File: config.mk
export PLATFORM = ihp-sg13g2
export DESIGN_NAME = pip_hazard_ctrl
export DESIGN_NICKNAME = d
export VERILOG_FILES = /design/src/rtl/pip_hazard_ctrl.sv
export SDC_FILE = /design/constraint.sdc
export NUM_CORES = 1
export LEC_CHECK = 0
export ABC_AREA = 1
export BUFFER_PORTS_ARGS = -buffer_cell sg13g2_buf_2
export CORE_AREA = 20 20 83 86
export CTS_BUF_LIST = sg13g2_buf_4 sg13g2_buf_8
export CTS_CLUSTER_SIZE = 8
export DETAILED_ROUTE_END_ITERATION = 8
export DIE_AREA = 0 0 103 106
export REMOVE_ABC_BUFFERS = 1
export SLEW_MARGIN = 20
export SYNTH_ARGS = -nofsm -noshare
export SYNTH_HDL_FRONTEND = slang
export SYNTH_SLANG_ARGS = --single-unit
File: constraint.sdc
create_clock -name clk -period 0.8 [get_ports clk]
set_input_delay 0.12 -clock clk [delete_from_list [all_inputs] [get_ports clk]]
set_output_delay 0.12 -clock clk [all_outputs]
set_load 0.02 [all_outputs]
File: src/rtl/pip_hazard_ctrl.sv
// pip_hazard_ctrl: stall/bubble controller for the 5-stage MIPS pipeline.
// Detects Tuse/Tnew data hazards and holds HI/LO instructions in D
// while the mult/div unit is busy. It drives the PC and inter-stage
// register enables, plus the D/E bubble clear.
// Inputs:  D sources and Tuse, E/M destinations and Tnew, mult/div launch.
// Outputs: pc_en, fd_en, de_clr, em_en, mw_en, stall, md_busy.
// Optional: PIP_HAZARD_STATS_EN adds stall_cnt and md_stall_cnt
// (saturating 32-bit stall counters).
module pip_hazard_ctrl #(
    parameter int MULT_CYCLES = 5,
    parameter int DIV_CYCLES  = 10,
    parameter int CNT_W       = 4
) (
    input  logic        clk,
    input  logic        reset,
    input  logic [4:0]  d_rs,
    input  logic [4:0]  d_rt,
    input  logic [1:0]  d_tuse_rs,
    input  logic [1:0]  d_tuse_rt,
    input  logic        d_md,
    input  logic [4:0]  e_wa,
    input  logic [1:0]  e_tnew,
    input  logic        e_md_start,
    input  logic        e_md_div,
    input  logic [4:0]  m_wa,
    input  logic [1:0]  m_tnew,
    output logic        pc_en,
    output logic        fd_en,
    output logic        de_clr,
    output logic        em_en,
    output logic        mw_en,
    output logic        stall,
`ifdef PIP_HAZARD_STATS_EN
    output logic [31:0] stall_cnt,
    output logic [31:0] md_stall_cnt,
`endif
    output logic        md_busy
);

    logic [CNT_W-1:0] cnt_q, cnt_d;
    logic             hz_rs, hz_rt, md_stall;

    // Tuse of 3 marks an unused source; $0 is never a real dependency.
    always_comb begin
        hz_rs = (d_tuse_rs != 2'd3) && (d_rs != 5'd0) &&
                (((d_rs == e_wa) && (e_tnew > d_tuse_rs)) ||
                 ((d_rs == m_wa) && (m_tnew > d_tuse_rs)));
        hz_rt = (d_tuse_rt != 2'd3) && (d_rt != 5'd0) &&
                (((d_rt == e_wa) && (e_tnew > d_tuse_rt)) ||
                 ((d_rt == m_wa) && (m_tnew > d_tuse_rt)));
    end

    // The start cycle itself counts as busy, so the counter is loaded
    // with N-1 and the launch pulse covers the first cycle.
    always_comb begin
        cnt_d = cnt_q;
        if (e_md_start) begin
            cnt_d = e_md_div ? CNT_W'(DIV_CYCLES - 1)
                             : CNT_W'(MULT_CYCLES - 1);
        end else if (cnt_q != '0) begin
            cnt_d = cnt_q - 1'b1;
        end
    end

    always_ff @(posedge clk or posedge reset) begin
        if (reset) cnt_q <= '0;
        else       cnt_q <= cnt_d;
    end

    // md_busy is forced low by reset so it drops with the async clear.
    always_comb begin
        md_busy  = !reset && (e_md_start || (cnt_q != '0));
        md_stall = d_md && md_busy;
        stall    = hz_rs || hz_rt || md_stall;
        pc_en    = !stall;
        fd_en    = !stall;
        de_clr   = stall;
        em_en    = 1'b1;
        mw_en    = 1'b1;
    end

`ifdef PIP_HAZARD_STATS_EN
    logic [31:0] stall_cnt_q, stall_cnt_d;
    logic [31:0] md_stall_cnt_q, md_stall_cnt_d;

    always_comb begin
        stall_cnt_d    = stall_cnt_q;
        md_stall_cnt_d = md_stall_cnt_q;
        if (stall && (stall_cnt_q != '1))
            stall_cnt_d = stall_cnt_q + 32'd1;
        if (md_stall && (md_stall_cnt_q != '1))
            md_stall_cnt_d = md_stall_cnt_q + 32'd1;
    end

    always_ff @(posedge clk or posedge reset) begin
        if (reset) begin
            stall_cnt_q    <= '0;
            md_stall_cnt_q <= '0;
        end else begin
            stall_cnt_q    <= stall_cnt_d;
            md_stall_cnt_q <= md_stall_cnt_d;
        end
    end

    assign stall_cnt    = stall_cnt_q;
    assign md_stall_cnt = md_stall_cnt_q;
`endif

endmodule

==> results of run 1 <==
==> cells in the final DEF (no fill, tap or decap), drive strengths merged <==
master and count:
dfrbpq 4, o21ai 2, a22oi 3, inv 12, nor2b 6, xnor2 13
nand2 34, nor2 22, and3 1, nand3 5, nand2b 5, xor2 1
buf 54, nor3 2, a21oi 1, nor4 1, tiehi 2
==> worst max path at each step <==
stage / startpoint / slack, ps / endpoint / cells past startpoint
finish: cnt_q[0]$_DFFE_PP0P_ / -160 / fd_en / 8
global route: cnt_q[0]$_DFFE_PP0P_ / -230 / pc_en / 8
CTS: cnt_q[0]$_DFFE_PP0P_ / -170 / pc_en / 8
detailed placement: d_rt[3] / -150 / pc_en / 10
global placement: d_rt[3] / -150 / pc_en / 10
floorplan: cnt_q[0]$_DFFE_PP0P_ / -190 / de_clr / 6
==> area by class of cell <==
class                      count  area share [%]
inverter                      12            4.44
clock buffer                   3            2.60
timing repair buffer          51            27.0
tie                            2           0.867
sequential                     4            11.9
multi-input combinational     96            53.2
==> kinds of logic (layout without fill, tap and decap cells) <==
logic type	Yosys count	after routing
and+or+nand+nor	76	76
buffers and inverters	16	66
xor gates and xnor gates	14	14
AOI/OAI and AO/OA	6	6
DFF	4	4
other	1	2
==> where the power goes <==
group          internal, W  switching [W]  total (W)
clock             0.000136      0.0000568   0.000193
sequential        0.000314      0.0000117   0.000326
combinational     0.000166       0.000169   0.000335
total             0.000616       0.000237   0.000853
==> critical path, cell delays in order (launching register included) <==
cell and delay [ps]:
dfrbpq_2 180, nor2_2 60, nand2_2 50, nor2_2 70
a21oi_2 70, nand2_2 40, nand2_2 50, nor2b_2 50
buf_2 100
==> repair_timing <==
item / CTS / global route
hold buffers: 0 / 0
gates cloned: 0 / 0
setup buffers: 5 / 1
endpoints found under the setup margin: 5 / 8
pin swaps: 1 / 0
resized for setup: 2 / 2
==> per-stage QoR <==
stage / instance area [µm²] / setup TNS (ps) / instances / worst slack, ps
floorplan: 1180 / -570 / 114 / -191
global placement: 1610 / -531 / 165 / -146
detailed placement: 1610 / -538 / 165 / -149
CTS: 1700 / -961 / 172 / -170
global route: 1670 / -1070 / 168 / -232
finish: 1670 / -731 / 168 / -164
==> routing by layer <==
layer / share of wire, % / GRT usage [%]
Metal2: 54 / 12.0
Metal3: 45 / 7.01
Metal4: 1.1 / 0
Metal5: 0 / 0
==> impl_metrics.json, run 1 <==
{
  "metal2_length_um": 1770,
  "antenna_found_initial": 0,
  "die_h_um": 106,
  "postRouteAntennaNets": 0,
  "rrSetupSlack_ps": 80,
  "largest_reg_flops": 4,
  "cp_data_required_time_ps": 680,
  "wl_metal3_um": 1480,
  "grt_pass1_vias": 902,
  "gr-total-overflow": 0,
  "hp-class": "input port to flop",
  "drv_cap": 0,
  "synth_seq_cells": 4,
  "synth_top_area_share_pct": 17.6,
  "cts_buffers": 3,
  "tritoncts": "done",
  "rr_worst_depth": 6,
  "die_w_um": 103,
  "ios": 40,
  "startpoint_type": "flop",
  "first_pass_iters": 4,
  "drv_fanout": 0,
  "htreeDepth": 1,
  "cts-root-buf": "buf_4",
  "max_freq_mhz": 1040,
  "synthTopCellsByArea": "nand2_1, dfrbpq_1, xnor2_1",
  "syn_inst": 117,
  "area_delta_synth_final_pct": 39.8,
  "initial_utilization_pct": 31.7,
  "rr_endpoint": "cnt_q[2]$_DFFE_PP0P_",
  "synth-seq-area-share_pct": 16.4,
  "slew_violations": 0,
  "dp_hpwl_um": 2930,
  "leakage_nw": 136,
  "syn_area_um2": 1200,
  "wl_per_cell_um": 19.5,
  "worstSetupPathType": "flop to output port",
  "finalCriticalPeriod_ps": 964,
  "worstPathArrival_ps": 840,
  "synthMuxAreaShare_pct": 0,
  "cp-end-kind": "output port",
  "cts.clk_slew.worst_paths_ps": 30,
  "drc": 0,
  "regMostFlops": "cnt_q",
  "place_congestion": 0.572,
  "grt_pass1_wl_um": 5460,
  "final_nets": 203,
  "fill_cells": 269,
  "tightest_slew_ps": 174,
  "first_iter_violations": 47,
  "dr_wl_metal4_um": 37,
  "seqCellArea_um2": 200,
  "yosys.area.top_type": "nand2_1",
  "hold_end": "cnt_q[1]$_DFFE_PP0P_",
  "clkSinkCount": 4,
  "setup_ws_ps": -164,
  "multi_input_comb_area_um2": 891,
  "synth_comb_area_leader": "simple AND/OR/NAND/NOR gates",
  "slew_headroom_pct": 93.1,
  "hp-start": "e_md_start",
  "diodes": 0,
  "drt-total-wl_um": 3280,
  "synthMostInstantiatedCell": "nand2_1",
  "grt_setup_unrepaired": "true",
  "largestRegisters": "cnt_q x4",
  "vias": 814,
  "drive_gt1_share_pct": 32.1,
  "die_area_um2": 10900,
  "yosysWarnings": 1,
  "finalSetupViolCount": 5,
  "hold_violations": 0,
  "yosysUniqueCellTypes": 22,
  "portBuffers": 37,
  "ir_drop_v": 0.00189,
  "cts_buffer_depth": 2,
  "grt_max_degree": 5,
  "synthFlopType": "dfrbpq_1",
  "timing.hold.ws_ps": 104,
  "synth_compound_area_share_pct": 5.45,
  "outcome": "complete, but fails checks",
  "total_power_w": 0.000853,
  "finClkSkew_ps": 0.588,
  "utilization_pct": 44.4,
  "ys_top_cells_by_count": "nand2_1, nor2_1, xnor2_1, inv_1",
  "whs_path_depth": 2,
  "core_um2": 3770,
  "taps": 0,
  "synth_xor_area_share_pct": 17.0,
  "row_count": 16,
  "via_per_inst": 4.85,
  "regToRegStartpoint": "cnt_q[0]$_DFFE_PP0P_",
  "clk_latency_ps": 160,
  "synthSimpleGateAreaFrac_pct": 52.0,
  "min_period_over_period_pct": 121,
  "grt.total_usage_pct": 4.57,
  "cp_max_fo": 2,
  "avgSynthCellArea_um2": 10.2,
  "pwr_density_cell_nw_per_um2": 509,
  "failed_checks": "setup timing"
}
Power figures use the tool's default switching activity.
==> inputs of run 2 (changes only) <==
--- a/config.mk
+++ b/config.mk
@@ -7,11 +7,14 @@
 export LEC_CHECK = 0
 export ABC_AREA = 1
 export BUFFER_PORTS_ARGS = -buffer_cell sg13g2_buf_2
-export CORE_AREA = 20 20 83 86
+export CELL_PAD_IN_SITES_DETAIL_PLACEMENT = 1
+export CELL_PAD_IN_SITES_GLOBAL_PLACEMENT = 1
+export CORE_MARGIN = 20
+export CORE_UTILIZATION = 30
 export CTS_BUF_LIST = sg13g2_buf_4 sg13g2_buf_8
 export CTS_CLUSTER_SIZE = 8
 export DETAILED_ROUTE_END_ITERATION = 8
-export DIE_AREA = 0 0 103 106
+export PLACE_DENSITY = 0.84
 export REMOVE_ABC_BUFFERS = 1
 export SLEW_MARGIN = 20
 export SYNTH_ARGS = -nofsm -noshare
==> impl_metrics.json, run 2 (synthesized netlist as in run 1, its figures left out) <==
{
  "outcome": "complete, but fails checks",
  "failed_checks": "setup timing",
  "die_h_um": 103,
  "cts_hold_buf": 0,
  "seqCellArea_um2": 196,
  "die_area_um2": 10600,
  "largest_reg_flops": 4,
  "min_period_over_period_pct": 125,
  "first_iter_violations": 80,
  "swShare_pct": 29.4,
  "clkPwrFrac_pct": 22.6,
  "metal2_length_um": 2320,
  "p_seq_share_pct": 36.7,
  "regMostFlops": "cnt_q",
  "row_count": 16,
  "pwr_density_cell_nw_per_um2": 517,
  "area_delta_synth_final_pct": 41.4,
  "fill_cells": 326,
  "ios": 40,
  "cp-end-kind": "output port",
  "grt_pass1_wl_um": 5840,
  "placed_cell_area_um2": 1610,
  "rr_worst_depth": 7,
  "wl_per_cell_um": 22.8,
  "cts_buffer_depth": 2,
  "finalCriticalPeriod_ps": 1000,
  "slew_headroom_pct": 93.6,
  "via_per_inst": 4.82,
  "drv_fanout": 0,
  "combPwrFrac_pct": 40.6,
  "grt_setup_unrepaired": "true",
  "dp_hpwl_um": 3390,
  "setup_ws_ps": -200,
  "leakage_nw": 120,
  "postRouteAntennaNets": 0,
  "utilization_pct": 44.5,
  "timing.hold.ws_ps": 104,
  "place_congestion": 0.589,
  "max_freq_mhz": 1000,
  "final_design_area_no_fill_um2": 1690,
  "dr_wl_metal4_um": 75,
  "grt_pass1_vias": 887,
  "startpoint_type": "flop",
  "final_common_cell": "buf_2",
  "clkSinkCount": 4,
  "core_um2": 3800,
  "first_pass_iters": 4,
  "drc": 0,
  "worstPathArrival_ps": 880,
  "drv_cap": 0,
  "portBuffers": 37,
  "worstSetupPathType": "flop to output port",
  "hold_violations": 0,
  "cts_buffers": 3,
  "vias": 819,
  "p_switching_w": 0.000257,
  "multi_input_comb_area_um2": 894,
  "largestRegisters": "cnt_q x4",
  "hp-class": "input port to flop",
  "clk_latency_ps": 160,
  "antenna_found_initial": 0,
  "finClkSkew_ps": 3.22,
  "ir_drop_v": 0.00110,
  "whs_path_depth": 2,
  "finalSetupViolCount": 5,
  "gr-total-overflow": 0,
  "initial_utilization_pct": 31.5,
  "die_w_um": 103,
  "drt-total-wl_um": 3880,
  "cts-root-buf": "buf_4",
  "tightest_slew_ps": 161,
  "grt.total_usage_pct": 5.21,
  "cp_data_required_time_ps": 680,
  "slew_violations": 0,
  "intPower_w": 0.000618,
  "wl_metal3_um": 1480,
  "taps": 0,
  "grt_max_degree": 5,
  "final_nets": 205,
  "htreeDepth": 1,
  "drive_gt1_share_pct": 32.4,
  "cp_max_fo": 2,
  "final_cell_mix": "buf_2, nand2_1, nor2_1",
  "cts.clk_slew.worst_paths_ps": 30,
  "diodes": 0,
  "tritoncts": "done"
}
==> run 2: through the flow <==
step	TNS (ps)	std cells	setup WS, ps	power [W]
2_1_floorplan	-570	114	-191	0.000497
3_3_place_gp	-393	165	-110	0.000640
3_5_place_dp	-521	165	-145	0.000656
4_1_cts	-1150	173	-204	0.000883
5_1_grt	-1320	170	-275	0.000930
6_report	-880	170	-200	0.000875
==> run 2: path summary, 6_finish.rpt <==
check | from | slack (ps) | endpoint
min in group asynchronous | reset | 270 | cnt_q[3]$_DFFE_PP0P_
min | e_md_start | 100 | cnt_q[1]$_DFFE_PP0P_
max in group asynchronous | reset | 510 | cnt_q[2]$_DFFE_PP0P_
max | cnt_q[0]$_DFFE_PP0P_ | -200 | pc_en
min reg2reg | cnt_q[3]$_DFFE_PP0P_ | 320 | cnt_q[3]$_DFFE_PP0P_
max reg2reg | cnt_q[0]$_DFFE_PP0P_ | 20 | cnt_q[0]$_DFFE_PP0P_
==> run 2: power groups by stage <==
stage	logic [W]	clock network [W]	registers, W
global route	0.000394	0.000213	0.000323
global placement	0.000318	0	0.000322
finish	0.000355	0.000198	0.000321
floorplan	0.000171	0	0.000325
detailed placement	0.000331	0	0.000325
CTS	0.000360	0.000200	0.000323
==> run 2: repair_timing <==
action                                  CTS  global route
endpoints found under the setup margin    5             7
pin swaps                                 1             1
setup buffers                             6             2
endpoints found under the hold margin     0             0
resized for setup                         1             3
==> run 2: critical path: stages, from the launching register on <==
cell and delay [ps]:
dfrbpq_1 180, nor2_2 70, nand2_2 60, nor2_2 80, a21oi_2 70, nand2_2 50, nand2_2 50, nor2b_2 50
buf_2 110
==> run 2: layer usage <==
metal   up-vias  part of all wire [%]  track usage [%]
Metal1      464                     -                -
Metal2      345                    60             15.3
Metal3       10                    38             6.72
Metal4        0                   1.9                0
Metal5        -                     0                0
==> run 2: area by class of cell <==
cell class / instances / share of cell area [%]
multi-input combinational: 96 / 52.8
timing repair buffer: 53 / 27.8
sequential: 4 / 11.6
inverter: 12 / 4.39
clock buffer: 3 / 2.57
tie: 2 / 0.857
==> inputs of run 3 (changes only) <==
--- a/config.mk
+++ b/config.mk
@@ -9,14 +9,15 @@
 export BUFFER_PORTS_ARGS = -buffer_cell sg13g2_buf_2
 export CELL_PAD_IN_SITES_DETAIL_PLACEMENT = 1
 export CELL_PAD_IN_SITES_GLOBAL_PLACEMENT = 1
-export CORE_MARGIN = 20
-export CORE_UTILIZATION = 30
+export CORE_AREA = 20 20 83 86
 export CTS_BUF_LIST = sg13g2_buf_4 sg13g2_buf_8
 export CTS_CLUSTER_SIZE = 8
 export DETAILED_ROUTE_END_ITERATION = 8
-export PLACE_DENSITY = 0.84
+export DIE_AREA = 0 0 103 106
+export PLACE_DENSITY = 0.82
 export REMOVE_ABC_BUFFERS = 1
 export SLEW_MARGIN = 20
 export SYNTH_ARGS = -nofsm -noshare
 export SYNTH_HDL_FRONTEND = slang
 export SYNTH_SLANG_ARGS = --single-unit
+export TNS_END_PERCENT = 1
==> constraint.sdc (replaced) <==
create_clock -name clk -period 1 [get_ports clk]
set_input_delay 0.15 -clock clk [delete_from_list [all_inputs] [get_ports clk]]
set_output_delay 0.15 -clock clk [all_outputs]
set_load 0.02 [all_outputs]
==> impl_metrics.json, run 3 (synthesized netlist as in run 1, its figures left out) <==
{
  "dp_hpwl_um": 3110,
  "cp_max_fo": 2,
  "area_delta_synth_final_pct": 43.6,
  "grt_max_degree": 6,
  "worstPathArrival_ps": 950,
  "antenna_found_initial": 0,
  "swShare_pct": 29.5,
  "grt.total_usage_pct": 5.28,
  "tightest_slew_ps": 162,
  "total_power_w": 0.000742,
  "first_iter_violations": 26,
  "clkPwrFrac_pct": 21.7,
  "setup_ws_ps": -104,
  "grt_pass1_wl_um": 6150,
  "largest_reg_flops": 4,
  "final_nets": 204,
  "cts_buffers": 3,
  "p_seq_share_pct": 35.1,
  "ios": 40,
  "initial_utilization_pct": 31.7,
  "wl_per_cell_um": 22.8,
  "cp-end-kind": "output port",
  "p_switching_w": 0.000219,
  "diodes": 0,
  "gr-total-overflow": 0,
  "startpoint_type": "flop",
  "final_cell_mix": "buf_2, nand2_1, nor2_1",
  "postRouteAntennaNets": 0,
  "clk_latency_ps": 160,
  "ir_drop_v": 0.00105,
  "taps": 0,
  "core_um2": 3770,
  "slew_headroom_pct": 93.5,
  "cts_hold_buf": 0,
  "die_area_um2": 10900,
  "die_w_um": 103,
  "pwr_density_cell_nw_per_um2": 431,
  "largestRegisters": "cnt_q x4",
  "final_design_area_no_fill_um2": 1720,
  "portBuffers": 37,
  "leakage_nw": 118,
  "wl_metal3_um": 1790,
  "dpl_worst_slack_ps": -10.5,
  "drv_cap": 0,
  "regMostFlops": "cnt_q",
  "finalSetupTns_ps": -429,
  "layoutNonFillerInstCount": 169,
  "drc": 0,
  "finalCriticalPeriod_ps": 1100,
  "max_freq_mhz": 905,
  "placed_cell_area_um2": 1520,
  "drt-total-wl_um": 3860,
  "outcome": "complete, but fails checks",
  "slew_violations": 0,
  "fill_cells": 320,
  "cts.clk_slew.worst_paths_ps": 30,
  "vias": 854,
  "drive_gt1_share_pct": 34.9,
  "placedCellCount": 152,
  "via_per_inst": 5.05,
  "min_period_over_period_pct": 110,
  "hp-class": "input port to flop",
  "final_common_cell": "buf_2",
  "row_count": 16,
  "drv_fanout": 0,
  "worstSetupPathType": "flop to output port",
  "place_congestion": 0.582,
  "metal2_length_um": 2060,
  "rrSetupSlack_ps": -60,
  "tritoncts": "done",
  "grt_pass1_vias": 991,
  "hold_violations": 0,
  "combPwrFrac_pct": 43.3,
  "cp_data_required_time_ps": 850,
  "grt_setup_unrepaired": "true",
  "failed_checks": "setup timing",
  "die_h_um": 106,
  "cts_buffer_depth": 2,
  "cts-root-buf": "buf_4",
  "finalSetupViolCount": 6,
  "finClkSkew_ps": 5.20,
  "htreeDepth": 1,
  "clkSinkCount": 4,
  "dr_wl_metal4_um": 5,
  "first_pass_iters": 4,
  "intPower_w": 0.000523
}
## run 3: layout make-up
type                    count  area, µm²  area share [%]
repair buffers             52        497            28.9
inverters                  12       74.4            4.32
clock buffers               3       43.5            2.53
multi-input cells          96        891            51.8
tie cells                   2       14.5           0.844
flip-flops and latches      4        200            11.6
## run 3: layer usage
layer	vias to the layer above	share of wire [%]	global-route usage [%]
Metal2	392	54	13.7
Metal4	0	0.13	0
Metal3	2	46	8.23
Metal1	460	-	-
Metal5	-	0	0
## run 3: worst max-delay path, stage by stage, from the launching register on
cell and delay [ps]:
dfrbpq_2 180, nor2_2 60, nand2_2 60, nor2_2 90, a21oi_2 90, nand2_2 50
nand2_2 50, nor2b_2 100, buf_8 110
## run 3: power groups by stage
stage	Sequential [W]	Combinational, W	Clock [W]
6_report	0.000260	0.000321	0.000161
5_1_grt	0.000262	0.000357	0.000171
4_1_cts	0.000260	0.000308	0.000159
3_5_place_dp	0.000263	0.000243	0
3_3_place_gp	0.000262	0.000235	0
2_1_floorplan	0.000260	0.000137	0
## run 3: final timing paths
check | startpoint | endpoint | cells after the start
hold reg to reg | cnt_q[3]$_DFFE_PP0P_ | cnt_q[3]$_DFFE_PP0P_ | 2
min in group asynchronous | reset | cnt_q[1]$_DFFE_PP0P_ | 2
setup / recovery | cnt_q[0]$_DFFE_PP0P_ | pc_en | 8
max in group asynchronous | reset | cnt_q[2]$_DFFE_PP0P_ | 2
hold / removal | e_md_start | cnt_q[1]$_DFFE_PP0P_ | 2
setup reg to reg | cnt_q[0]$_DFFE_PP0P_ | cnt_q[2]$_DFFE_PP0P_ | 11
## run 3: repair_timing
| item | in CTS | in global routing |
|---|---|---|
| resized for setup | 5 | 5 |
| setup endpoints to repair | 4 | 9 |
| setup buffers | 18 | 0 |
| pin swaps | 2 | 1 |
## run 3: through the flow
| stage | utilization, % | hold slack (ps) |
|---|---|---|
| floorplan | - | 209 |
| global placement | 40.2 | 291 |
| detailed placement | 40.2 | 291 |
| CTS | 45.8 | 125 |
| global route | 45.6 | 133 |
| finish | 45.6 | 136 |
